<file path="src/rtl/branch_redirect.sv">
// Branch redirect unit at the odd-pipe tail: squashes younger stages, writes the
// link register and hands a word-aligned redirect PC to fetch over valid/ready.
module branch_redirect #(
  parameter int unsigned FLUSH_CYCLES = 3
) (
  input  logic          clk,
  input  logic          rst,
  input  logic          ibr_branch_flag,
  input  logic [0:31]   ibr_branch_target_addr,
  input  logic [0:31]   ibr_link_addr,
  input  logic          ibr_is_in_delayslot,
  input  logic          ibr_link_wreg,
  input  logic [0:6]    ibr_link_rtaddr,
  input  logic          fetch_ready,
  output logic          flush,
  output logic          redirect_valid,
  output logic [0:31]   redirect_addr,
  output logic          link_wreg,
  output logic [0:6]    link_rtaddr,
  output logic [0:127]  link_rt,
  output logic          busy,
  output logic          align_err,
  output logic          slot_err
);

  localparam int unsigned ADDR_W = 32;
  localparam int unsigned REG_W  = 7;
  localparam int unsigned DATA_W = 128;
  localparam int unsigned PAD_W  = DATA_W - ADDR_W;
  localparam int unsigned CNT_W  = 4;

  typedef enum logic [1:0] {
    IDLE     = 2'd0,
    FLUSH    = 2'd1,
    REDIRECT = 2'd2
  } state_t;

  state_t             state;
  state_t             state_d;
  logic [CNT_W-1:0]   cnt;
  logic [CNT_W-1:0]   cnt_d;
  logic               accept_c;
  logic               slot_hit_c;
  logic               misaligned_c;
  logic [0:ADDR_W-1]  aligned_target_c;

  // A flagged branch sitting in a delay slot is never taken, only reported.
  assign slot_hit_c       = ibr_branch_flag & ibr_is_in_delayslot;
  assign misaligned_c     = |ibr_branch_target_addr[30:31];
  assign aligned_target_c = {ibr_branch_target_addr[0:29], 2'b00};

  // State register.
  always_ff @(posedge clk) begin
    if (!rst) begin
      state <= IDLE;
      cnt   <= '0;
    end else begin
      state <= state_d;
      cnt   <= cnt_d;
    end
  end

  // Next-state logic; branches seen outside IDLE are squashed younger work.
  always_comb begin
    state_d  = state;
    cnt_d    = cnt;
    accept_c = 1'b0;
    unique case (state)
      IDLE: begin
        if (ibr_branch_flag && !ibr_is_in_delayslot) begin
          accept_c = 1'b1;
          cnt_d    = CNT_W'(FLUSH_CYCLES);
          state_d  = FLUSH;
        end
      end
      FLUSH: begin
        cnt_d = cnt - CNT_W'(1);
        if (cnt <= CNT_W'(1)) begin
          state_d = REDIRECT;
        end
      end
      REDIRECT: begin
        if (fetch_ready) begin
          state_d = IDLE;
        end
      end
      default: begin
        state_d = IDLE;
      end
    endcase
  end

  // Status outputs are registered copies of the upcoming state.
  always_ff @(posedge clk) begin
    if (!rst) begin
      flush          <= 1'b0;
      redirect_valid <= 1'b0;
      busy           <= 1'b0;
      link_wreg      <= 1'b0;
      align_err      <= 1'b0;
      slot_err       <= 1'b0;
    end else begin
      flush          <= (state_d == FLUSH);
      redirect_valid <= (state_d == REDIRECT);
      busy           <= (state_d != IDLE);
      link_wreg      <= accept_c & ibr_link_wreg;
      align_err      <= accept_c & misaligned_c;
      if (slot_hit_c) begin
        slot_err <= 1'b1;
      end
    end
  end

  // Captured redirect PC and link write payload, held until the next acceptance.
  always_ff @(posedge clk) begin
    if (!rst) begin
      redirect_addr <= '0;
      link_rtaddr   <= '0;
      link_rt       <= '0;
    end else begin
      if (accept_c) begin
        redirect_addr <= aligned_target_c;
      end
      if (accept_c && ibr_link_wreg) begin
        link_rtaddr <= REG_W'(ibr_link_rtaddr);
        link_rt     <= {ibr_link_addr, PAD_W'(0)};
      end
    end
  end

endmodule

</file>
<file path="config.mk">
export PLATFORM = asap7
export DESIGN_NAME = branch_redirect
export DESIGN_NICKNAME = d
export VERILOG_FILES = /design/src/rtl/branch_redirect.sv
export SDC_FILE = /design/constraint.sdc
export NUM_CORES = 1
export LEC_CHECK = 0
export CORE_MARGIN = 1
export CORE_UTILIZATION = 39
export CORNER = BC
export CTS_CLUSTER_SIZE = 30
export DETAILED_ROUTE_END_ITERATION = 6
export DONT_BUFFER_PORTS = 1
export PLACE_DENSITY_LB_ADDON = 0.15
export RECOVER_POWER = 100
export SYNTH_ARGS = -nofsm -noshare
export SYNTH_HDL_FRONTEND = slang
export SYNTH_SLANG_ARGS = --single-unit
</file>
<file path="constraint.sdc">
# times in ps, capacitances in fF
create_clock -name clk -period 215 [get_ports clk]
set_input_delay 53.75 -clock clk [delete_from_list [all_inputs] [get_ports clk]]
set_output_delay 53.75 -clock clk [all_outputs]
set_load 1 [all_outputs]
</file>
==> flow_metrics.tcl, run 1 <==
set metrics [dict create \
    outcome "complete, no violations" \
    clock_latency_ps 48 \
    final_cell_mix "TIELOx1, INVx1, DFFHQNx1" \
    drtIter0Drc 124 \
    power_w 0.001210 \
    grt_max_degree 80 \
    worstPathCellList "INVx3 > OR5x2 > BUFx2 > NAND2x1 > OA211x2" \
    coreArea_um2 136.0 \
    multi_input_area_um2 17.32 \
    grt-ovfl-total 0 \
    tightest_slew_ps 71.30 \
    wirelength_um 1080 \
    peakVddDrop_mv 6.562 \
    critPathRequiredTime_ps 254 \
    clock-sinks 79 \
    fin_crit_ps 194.1 \
    arrival_ps 233 \
    cts_hold_buf 1 \
    io_pins 250 \
    antenna_cells 0 \
    syn_to_final_growth_pct -0.5658 \
    cts_tree "built" \
    slew_headroom_pct 77.72 \
    die_x_um 13.77 \
    num_rows 43 \
    cts_buffers 9 \
    syn-instance-count 455 \
    grt.total_usage_pct 6.840 \
    yosysWarningCount 1 \
    fin_setup_tns_ps 0 \
    cts_setup_buffers 0 \
    worstSetupEndpointType "register" \
    setup_viol 0 \
    viasPerCell 5.994 \
    final-max-slew-violation-count 0 \
    drv_cap 0 \
    cp_slowest_cell "DFFHQNx1" \
    power.density_nw_per_um2 22530 \
    vias 3243 \
    total_leakage_power_nw 30.83 \
    die_h_um 13.77 \
    fillers 688 \
    final_common_cell "TIELOx1" \
    synthDistinctLibCells 25 \
    finalCritPeriodShare_pct 90.27 \
    mappedNetlistArea_um2 54.03 \
    grt_pass1_vias 3108 \
    dieArea_um2 189.6 \
    regArea_um2 23.04 \
    ys_ff_latch 79 \
    ys_seq_area_share_pct 42.63 \
    skew_ps 3.467 \
    reg2regPathDepth 5 \
    hold_viol 0 \
    cpPeakStageDelay_ps 48 \
    drc 0 \
    cp-start-kind "register" \
    drtPass1Iterations 3 \
    initial_core_util_pct 39.72 \
    cts_max_path_buffers 2 \
    gp_congestion 0.5508 \
    cts_resized 0 \
    grt_setup_unrepaired "no" \
    fmax_mhz 5153 \
    hpwl_um 811.8 \
    drive_above_1_share_pct 30.55 \
    htreeDepth 3 \
    path_clk_slew_ps 18 \
    postRouteAntennaNets 0 \
    grt_pass1_wl_um 1614 \
    io_buffers 0 \
    fin_nets 527 \
    cp_max_fo 23 \
    setup.worst_path.class "register to register" \
    syn_area_per_cell_um2 0.1188 \
    cts_root_buf "BUFx4" \
    hold_depth 1 \
    hp-class "input port to register" \
    wire_per_inst_um 1.996 \
]
==> worst max-delay path: cells and delay by family, from the launching register on <==
family	cells	cell delay, ps
AND/OR/NAND/NOR	2	57
buffers and inverters	2	55
flip-flops	1	48
AO/OA/AOI/OAI	1	21
==> kinds of logic (layout without fill, tap and decap cells) <==
kind of cell	Yosys count	count (layout)	share of synthesized area (%)
AOI/OAI and AO/OA	80	80	16.97
other	1	98	0.08095
xor gates and xnor gates	1	1	0.2968
DFF	79	79	42.63
buffers and inverters	204	107	25.26
and+or+nand+nor	90	90	14.76
==> worst paths after layout <==
check	from	end	slack (ps)
max	state[0]	link_rt[9]	21
min reg2reg	redirect_addr[27]	redirect_addr[27]	54
max reg2reg	state[0]	link_rt[9]	21
min	ibr_branch_target_addr[30]	align_err	12
==> per-stage QoR <==
| stage | setup WS [ps] | cell area, um^2 | hold slack [ps] | cells | utilization [%] |
|---|---|---|---|---|---|
| 2_1_floorplan | 43.05 | 58.28 | 50.82 | 552 | - |
| 3_3_place_gp | 30.35 | 51.58 | 53.32 | 524 | 37.92 |
| 3_5_place_dp | 28.15 | 51.58 | 53.82 | 524 | 37.92 |
| 4_1_cts | 32.13 | 53.81 | 10.74 | 541 | 39.56 |
| 5_1_grt | 12.44 | 53.73 | 8.027 | 541 | 39.49 |
| 6_report | 20.92 | 53.73 | 12.45 | 541 | 39.49 |
==> final cells by class <==
class	instances	area share (%)
Multi-Input combinational cell	171	32.24
Timing Repair Buffer	9	1.384
Inverter	82	6.839
Sequential cell	79	42.88
Tie cell	98	7.978
Clock buffer	16	4.016
Tap cell	86	4.668
==> synth_stat cells <==
cell type | number | area [um^2]
AND2x2 | 5 | 0.4374
AND3x1 | 6 | 0.5249
AND4x1 | 3 | 0.3062
AO21x1 | 3 | 0.2624
AOI21x1 | 1 | 0.1166
BUFx12f | 3 | 0.7873
BUFx2 | 110 | 8.019
BUFx3 | 1 | 0.08748
BUFx4f | 3 | 0.3499
BUFx6f | 5 | 0.7290
DFFHQNx1 | 79 | 23.04
INVx1 | 80 | 3.499
INVx3 | 1 | 0.07290
INVx5 | 1 | 0.1021
NAND2x1 | 41 | 3.587
NOR2x1 | 1 | 0.08748
OA211x2 | 70 | 8.165
OA21x2 | 5 | 0.5103
OAI21x1 | 1 | 0.1166
OR2x2 | 29 | 2.537
OR3x1 | 3 | 0.2624
OR4x2 | 1 | 0.1166
OR5x1 | 1 | 0.1166
TIELOx1 | 1 | 0.04374
XNOR2x2 | 1 | 0.1604
==> registers in the layout, indices dropped and copies added (netlist names) <==
signal,cells
link_wreg,1
state,2
link_rt,32
align_err,1
redirect_addr,30
cnt,4
busy,1
link_rtaddr,7
slot_err,1
==> metal layers <==
metal / wire length, um / GRT usage, % / part of all wire (%) / up-vias
M1: - / - / - / 1225
M2: 388 / 13.73 / 36 / 1537
M3: 413 / 10.91 / 38 / 323
M4: 170 / 5.406 / 16 / 158
M5: 107 / 4.367 / 9.9 / 0
M6: 0 / 0 / 0 / 0
M7: 0 / 0 / 0 / -
==> report_power, final <==
part	switching [W]	internal (W)	total (W)
Combinational	0.0000798	0.0000689	0.000149
Clock	0.000188	0.000253	0.000441
Sequential	0.0000193	0.000602	0.000621
No activity file was read; power rests on OpenSTA's default activity.
==> run 2, diff against run 1 <==
--- a/config.mk
+++ b/config.mk
@@ -8,6 +8,7 @@
 export CORE_MARGIN = 1
 export CORE_UTILIZATION = 39
 export CORNER = BC
+export CTS_BUF_LIST = BUFx16f_ASAP7_75t_R
 export CTS_CLUSTER_SIZE = 30
 export DETAILED_ROUTE_END_ITERATION = 6
 export DONT_BUFFER_PORTS = 1
==> run 2 against run 1 <==
Against the previous run: critical endpoint unchanged; critical path type unchanged; routed wire length is the same; combinational power about the same; total power up 16%; sequential share of layout area down 0.82 points.
==> flow_metrics.tcl, run 2 (synthesis results as in run 1) <==
set metrics [dict create \
    grt.total_usage_pct 6.825 \
    finalCritPeriodShare_pct 90.73 \
    total_leakage_power_nw 32.12 \
    antenna_cells 0 \
    cpPeakStageDelay_ps 46 \
    grt_setup_unrepaired "no" \
    route.m3.wl_um 411 \
    peakVddDrop_mv 7.126 \
    setup.worst_path.class "register to register" \
    postRouteAntennaNets 0 \
    final-max-slew-violation-count 0 \
    cts_hold_buf 0 \
    syn_to_final_growth_pct 1.377 \
    largest_reg_flops 32 \
    io_pins 250 \
    initial_core_util_pct 39.72 \
    place_inst 524 \
    hpwl_um 811.8 \
    worstPathCellList "INVx3 > OR5x2 > BUFx2 > NAND2x1 > OA211x2" \
    final_cells 540 \
    gp_congestion 0.5508 \
    grt_pass1_vias 3098 \
    path_clk_slew_ps 10 \
    die_h_um 13.77 \
    critPathBufInv 2 \
    vias 3236 \
    die_x_um 13.77 \
    cts_buffers 9 \
    clock_latency_ps 38 \
    drtPass1Iterations 4 \
    cp_slowest_cell "DFFHQNx1" \
    setup_viol 0 \
    drc 0 \
    wl_m2_um 389 \
    tightest_slew_ps 71.36 \
    drtIter0Drc 96 \
    wl_m4_um 174 \
    wire_per_inst_um 2.000 \
    final_common_cell "TIELOx1" \
    grt_max_degree 80 \
    outcome "complete, no violations" \
    fin_setup_tns_ps 0 \
    crit_family "simple AND/OR/NAND/NOR gates" \
    multi_input_area_um2 17.32 \
    drive_above_1_share_pct 30.18 \
    final_cell_mix "TIELOx1, INVx1, DFFHQNx1" \
    critPathRequiredTime_ps 241 \
    regArea_um2 23.04 \
    cp_max_fo 23 \
    grt_pass1_wl_um 1613 \
    worstSetupEndpointType "register" \
    cts_resized 0 \
    fin_crit_ps 195.1 \
    power.density_nw_per_um2 25550 \
    hold-worst-slack_ps 13.69 \
    slew_headroom_pct 77.70 \
    cts_root_buf "BUFx16f" \
    io_buffers 0 \
    cts_tree "built" \
    grt-ovfl-total 0 \
    cp-start-kind "register" \
    top_regs "link_rt (32), redirect_addr (30), link_rtaddr (7)" \
    coreArea_um2 136.0 \
    num_rows 43 \
    htreeDepth 3 \
    cts_setup_buffers 0 \
    clock-sinks 79 \
    fmax_mhz 5127 \
    viasPerCell 5.993 \
    dieArea_um2 189.6 \
    fillers 683 \
    cts_max_path_buffers 2 \
    wirelength_um 1080 \
    hold_viol 0 \
    arrival_ps 221 \
    fin_nets 526 \
    regMostFlops "link_rt" \
    hp-class "input port to register" \
    drv_cap 0 \
    skew_ps 3.143 \
]
## run 2: worst paths after layout
path,startpoint,end,cells past startpoint,slack (ps)
worst min register to register,redirect_addr[27],redirect_addr[27],2,54
worst max-delay path,state[0],link_rt[9],5,20
worst max register to register,state[0],link_rt[9],5,20
worst min-delay path,ibr_link_wreg,link_wreg,1,14
## run 2: per-layer routing
layer,global-route usage (%),share of wire (%),vias up
M1,-,-,1223
M2,13.73,36,1528
M3,10.89,38,329
M4,5.406,16,156
M5,4.302,9.7,0
M6,0,0,0
M7,0,0,-
## run 2: worst reg2reg max path, delay by kind of cell, from the launching register on
family | cells | stage delay [ps]
flops | 1 | 46
compound gates | 1 | 21
simple gates | 2 | 60
buf+inv | 2 | 56
## run 2: where the power goes
group          switching [W]  total [W]  internal [W]
registers          0.0000193   0.000628      0.000609
clock network       0.000235   0.000623      0.000389
logic              0.0000796   0.000148     0.0000686
total               0.000334    0.00140       0.00107
## run 2: area by class of cell
type | count | share of cell area [%]
clock buffers | 9 | 5.270
clock inverters | 7 | 0.7187
inverters | 82 | 6.707
multi-input cells | 171 | 31.62
flip-flops and latches | 79 | 42.05
well taps | 86 | 4.578
tie cells | 98 | 7.825
repair buffers | 8 | 1.224
## run 2: stage by stage
step / setup slack, ps / cell area (um^2) / utilization (%) / total power, W
6_report: 19.94 / 54.78 / 40.26 / 0.001399
5_1_grt: 13.58 / 54.78 / 40.26 / 0.001437
4_1_cts: 31.97 / 54.86 / 40.33 / 0.001411
3_5_place_dp: 28.15 / 51.58 / 37.92 / 0.0007885
3_3_place_gp: 30.35 / 51.58 / 37.92 / 0.0007885
2_1_floorplan: 43.05 / 58.28 / - / 0.0008295
==> run 3, diff against run 2 <==
==> constraint.sdc (replaced) <==
# times in ps, capacitances in fF
create_clock -name clk -period 215 [get_ports clk]
set_input_delay 10.75 -clock clk [delete_from_list [all_inputs] [get_ports clk]]
set_output_delay 10.75 -clock clk [all_outputs]
set_load 1 [all_outputs]
==> run 3 against run 2 <==
Against the previous run: sequential power hardly changed; utilization is 6.6 points higher; die area stayed put; via count is 18% higher; worst setup slack worse by 12 ps; non-clock buffer count is 122 higher; largest power group unchanged; combinational power is 41% higher; first-iteration DRC count is 23% lower.
==> flow_metrics.tcl, run 3 (synthesis results as in run 1) <==
set metrics [dict create \
    path_clk_slew_ps 8 \
    crit_start "state[1]" \
    hold_viol 0 \
    reg2regPathDepth 6 \
    cp-start-kind "register" \
    postRouteAntennaNets 0 \
    clock-sinks 79 \
    tightest_slew_ps 183.0 \
    gp_congestion 0.5544 \
    viasPerCell 5.800 \
    cts_tree "built" \
    reg2reg_slack_ps 8 \
    drtPass1Iterations 3 \
    hold_depth 3 \
    dieArea_um2 189.6 \
    top_regs "link_rt (32), redirect_addr (30), link_rtaddr (7)" \
    coreArea_um2 136.0 \
    fin_nets 648 \
    power.density_nw_per_um2 22950 \
    dpl_cell_area_um2 51.67 \
    fin_setup_tns_ps 0 \
    htreeDepth 3 \
    stdcell_area_um2 63.70 \
    peakVddDrop_mv 7.511 \
    wl_m4_um 163 \
    grt_pass1_vias 3635 \
    syn_to_final_growth_pct 17.89 \
    regMostFlops "link_rt" \
    worstReg2RegStart "state[1]" \
    grt_setup_unrepaired "no" \
    io_pins 250 \
    hp-class "input port to register" \
    fmax_mhz 4820 \
    wire_per_inst_um 1.764 \
    wl_m2_um 421 \
    setup.worst_path.class "register to register" \
    num_rows 43 \
    io_buffers 0 \
    route.m3.wl_um 479 \
    skew_ps 3.206 \
    cp_max_fo 45 \
    pre_cts_ws_ps 27.71 \
    critPathRequiredTime_ps 243 \
    drtIter0Drc 74 \
    wirelength_um 1166 \
    grt.total_usage_pct 7.375 \
    grt-ovfl-total 0 \
    die_x_um 13.77 \
    worst_slack_ps 7.517 \
    final_cells 661 \
    largest_reg_flops 32 \
    cts_max_path_buffers 2 \
    final_cell_mix "BUFx2, TIELOx1, INVx1" \
    total_leakage_power_nw 38.18 \
    antenna_cells 0 \
    holdCritStartpoint "ibr_branch_flag" \
    drc 0 \
    vias 3834 \
    grt_pass1_wl_um 1777 \
    clock_latency_ps 37 \
    drive_above_1_share_pct 44.70 \
    hpwl_um 831.1 \
    arrival_ps 235 \
    outcome "complete, no violations" \
    final_common_cell "BUFx2" \
    initial_core_util_pct 39.72 \
    grt_max_degree 80 \
    drv_cap 0 \
    final-max-slew-violation-count 0 \
    place_inst 523 \
    die_h_um 13.77 \
    slew_headroom_pct 42.81 \
    routed.top_layer "M5" \
    postLayoutCoreUtil_pct 46.82 \
    fin_crit_ps 207.5 \
    fillers 737 \
    cts_root_buf "BUFx16f" \
    cts_buffers 9 \
    finalCritPeriodShare_pct 96.50 \
    worstSetupEndpointType "register" \
    setup_viol 0 \
]
-- run 3: cell count changes in the layout (fill, tap and decap cells not counted) --
cell | before | now
INVx3 | 1 | 4
OR4x1 | 0 | 1
BUFx2 | 6 | 128
OR4x2 | 1 | 0
INVx2 | 6 | 2
BUFx3 | 1 | 0
BUFx6f | 1 | 2
-- run 3: critical path: stages, from the launching register on --
cell	delay (ps)
DFFHQNx1	52
INVx5	9
OR5x2	39
BUFx6f	23
NAND2x1	17
OA211x2	21
BUFx2	13
-- run 3: cell type report --
type	instances	area (um^2)	share of cell area, %
tap	86	2.508	3.937
sequential	79	23.04	36.16
inverter	82	3.674	5.768
multi-input combinational	171	17.31	27.17
clock buffer	9	2.887	4.532
tie	98	4.287	6.729
timing repair buffer	130	9.623	15.11
clock inverter	6	0.3791	0.5951
-- run 3: metal layers --
metal / vias to the layer above / track usage, %
M7: - / 0
M6: 0 / 0
M5: 0 / 4.237
M4: 151 / 4.971
M3: 355 / 12.61
M2: 1862 / 15.00
M1: 1466 / -
-- run 3: timing repair --
action	4_1_cts	5_1_grt
gates resized for setup	0	0
setup buffers	0	1
setup endpoints to repair	0	3
hold buffers	108	14
hold endpoints to repair	79	14
-- run 3: report_power, final --
| group | total, W | internal (W) | switching [W] | leakage, nW |
|---|---|---|---|---|
| combinational | 0.000208 | 0.000108 | 0.0000999 | 22.2 |
| clock | 0.000626 | 0.000390 | 0.000236 | 3.16 |
| sequential | 0.000628 | 0.000609 | 0.0000194 | 12.9 |
-- run 3: worst paths after layout --
kind	end
hold / removal	cnt[1]
setup reg to reg	link_rt[17]
hold reg to reg	redirect_addr[13]
setup / recovery	link_rt[17]
-- run 3: per-stage QoR --
stage | total power, W | hold slack [ps]
4_1_cts | 0.001464 | -6.088
2_1_floorplan | 0.0008295 | 10.21
6_report | 0.001462 | 3.379
5_1_grt | 0.001500 | 2.385
3_3_place_gp | 0.0007899 | 10.49
3_5_place_dp | 0.0007903 | 10.90
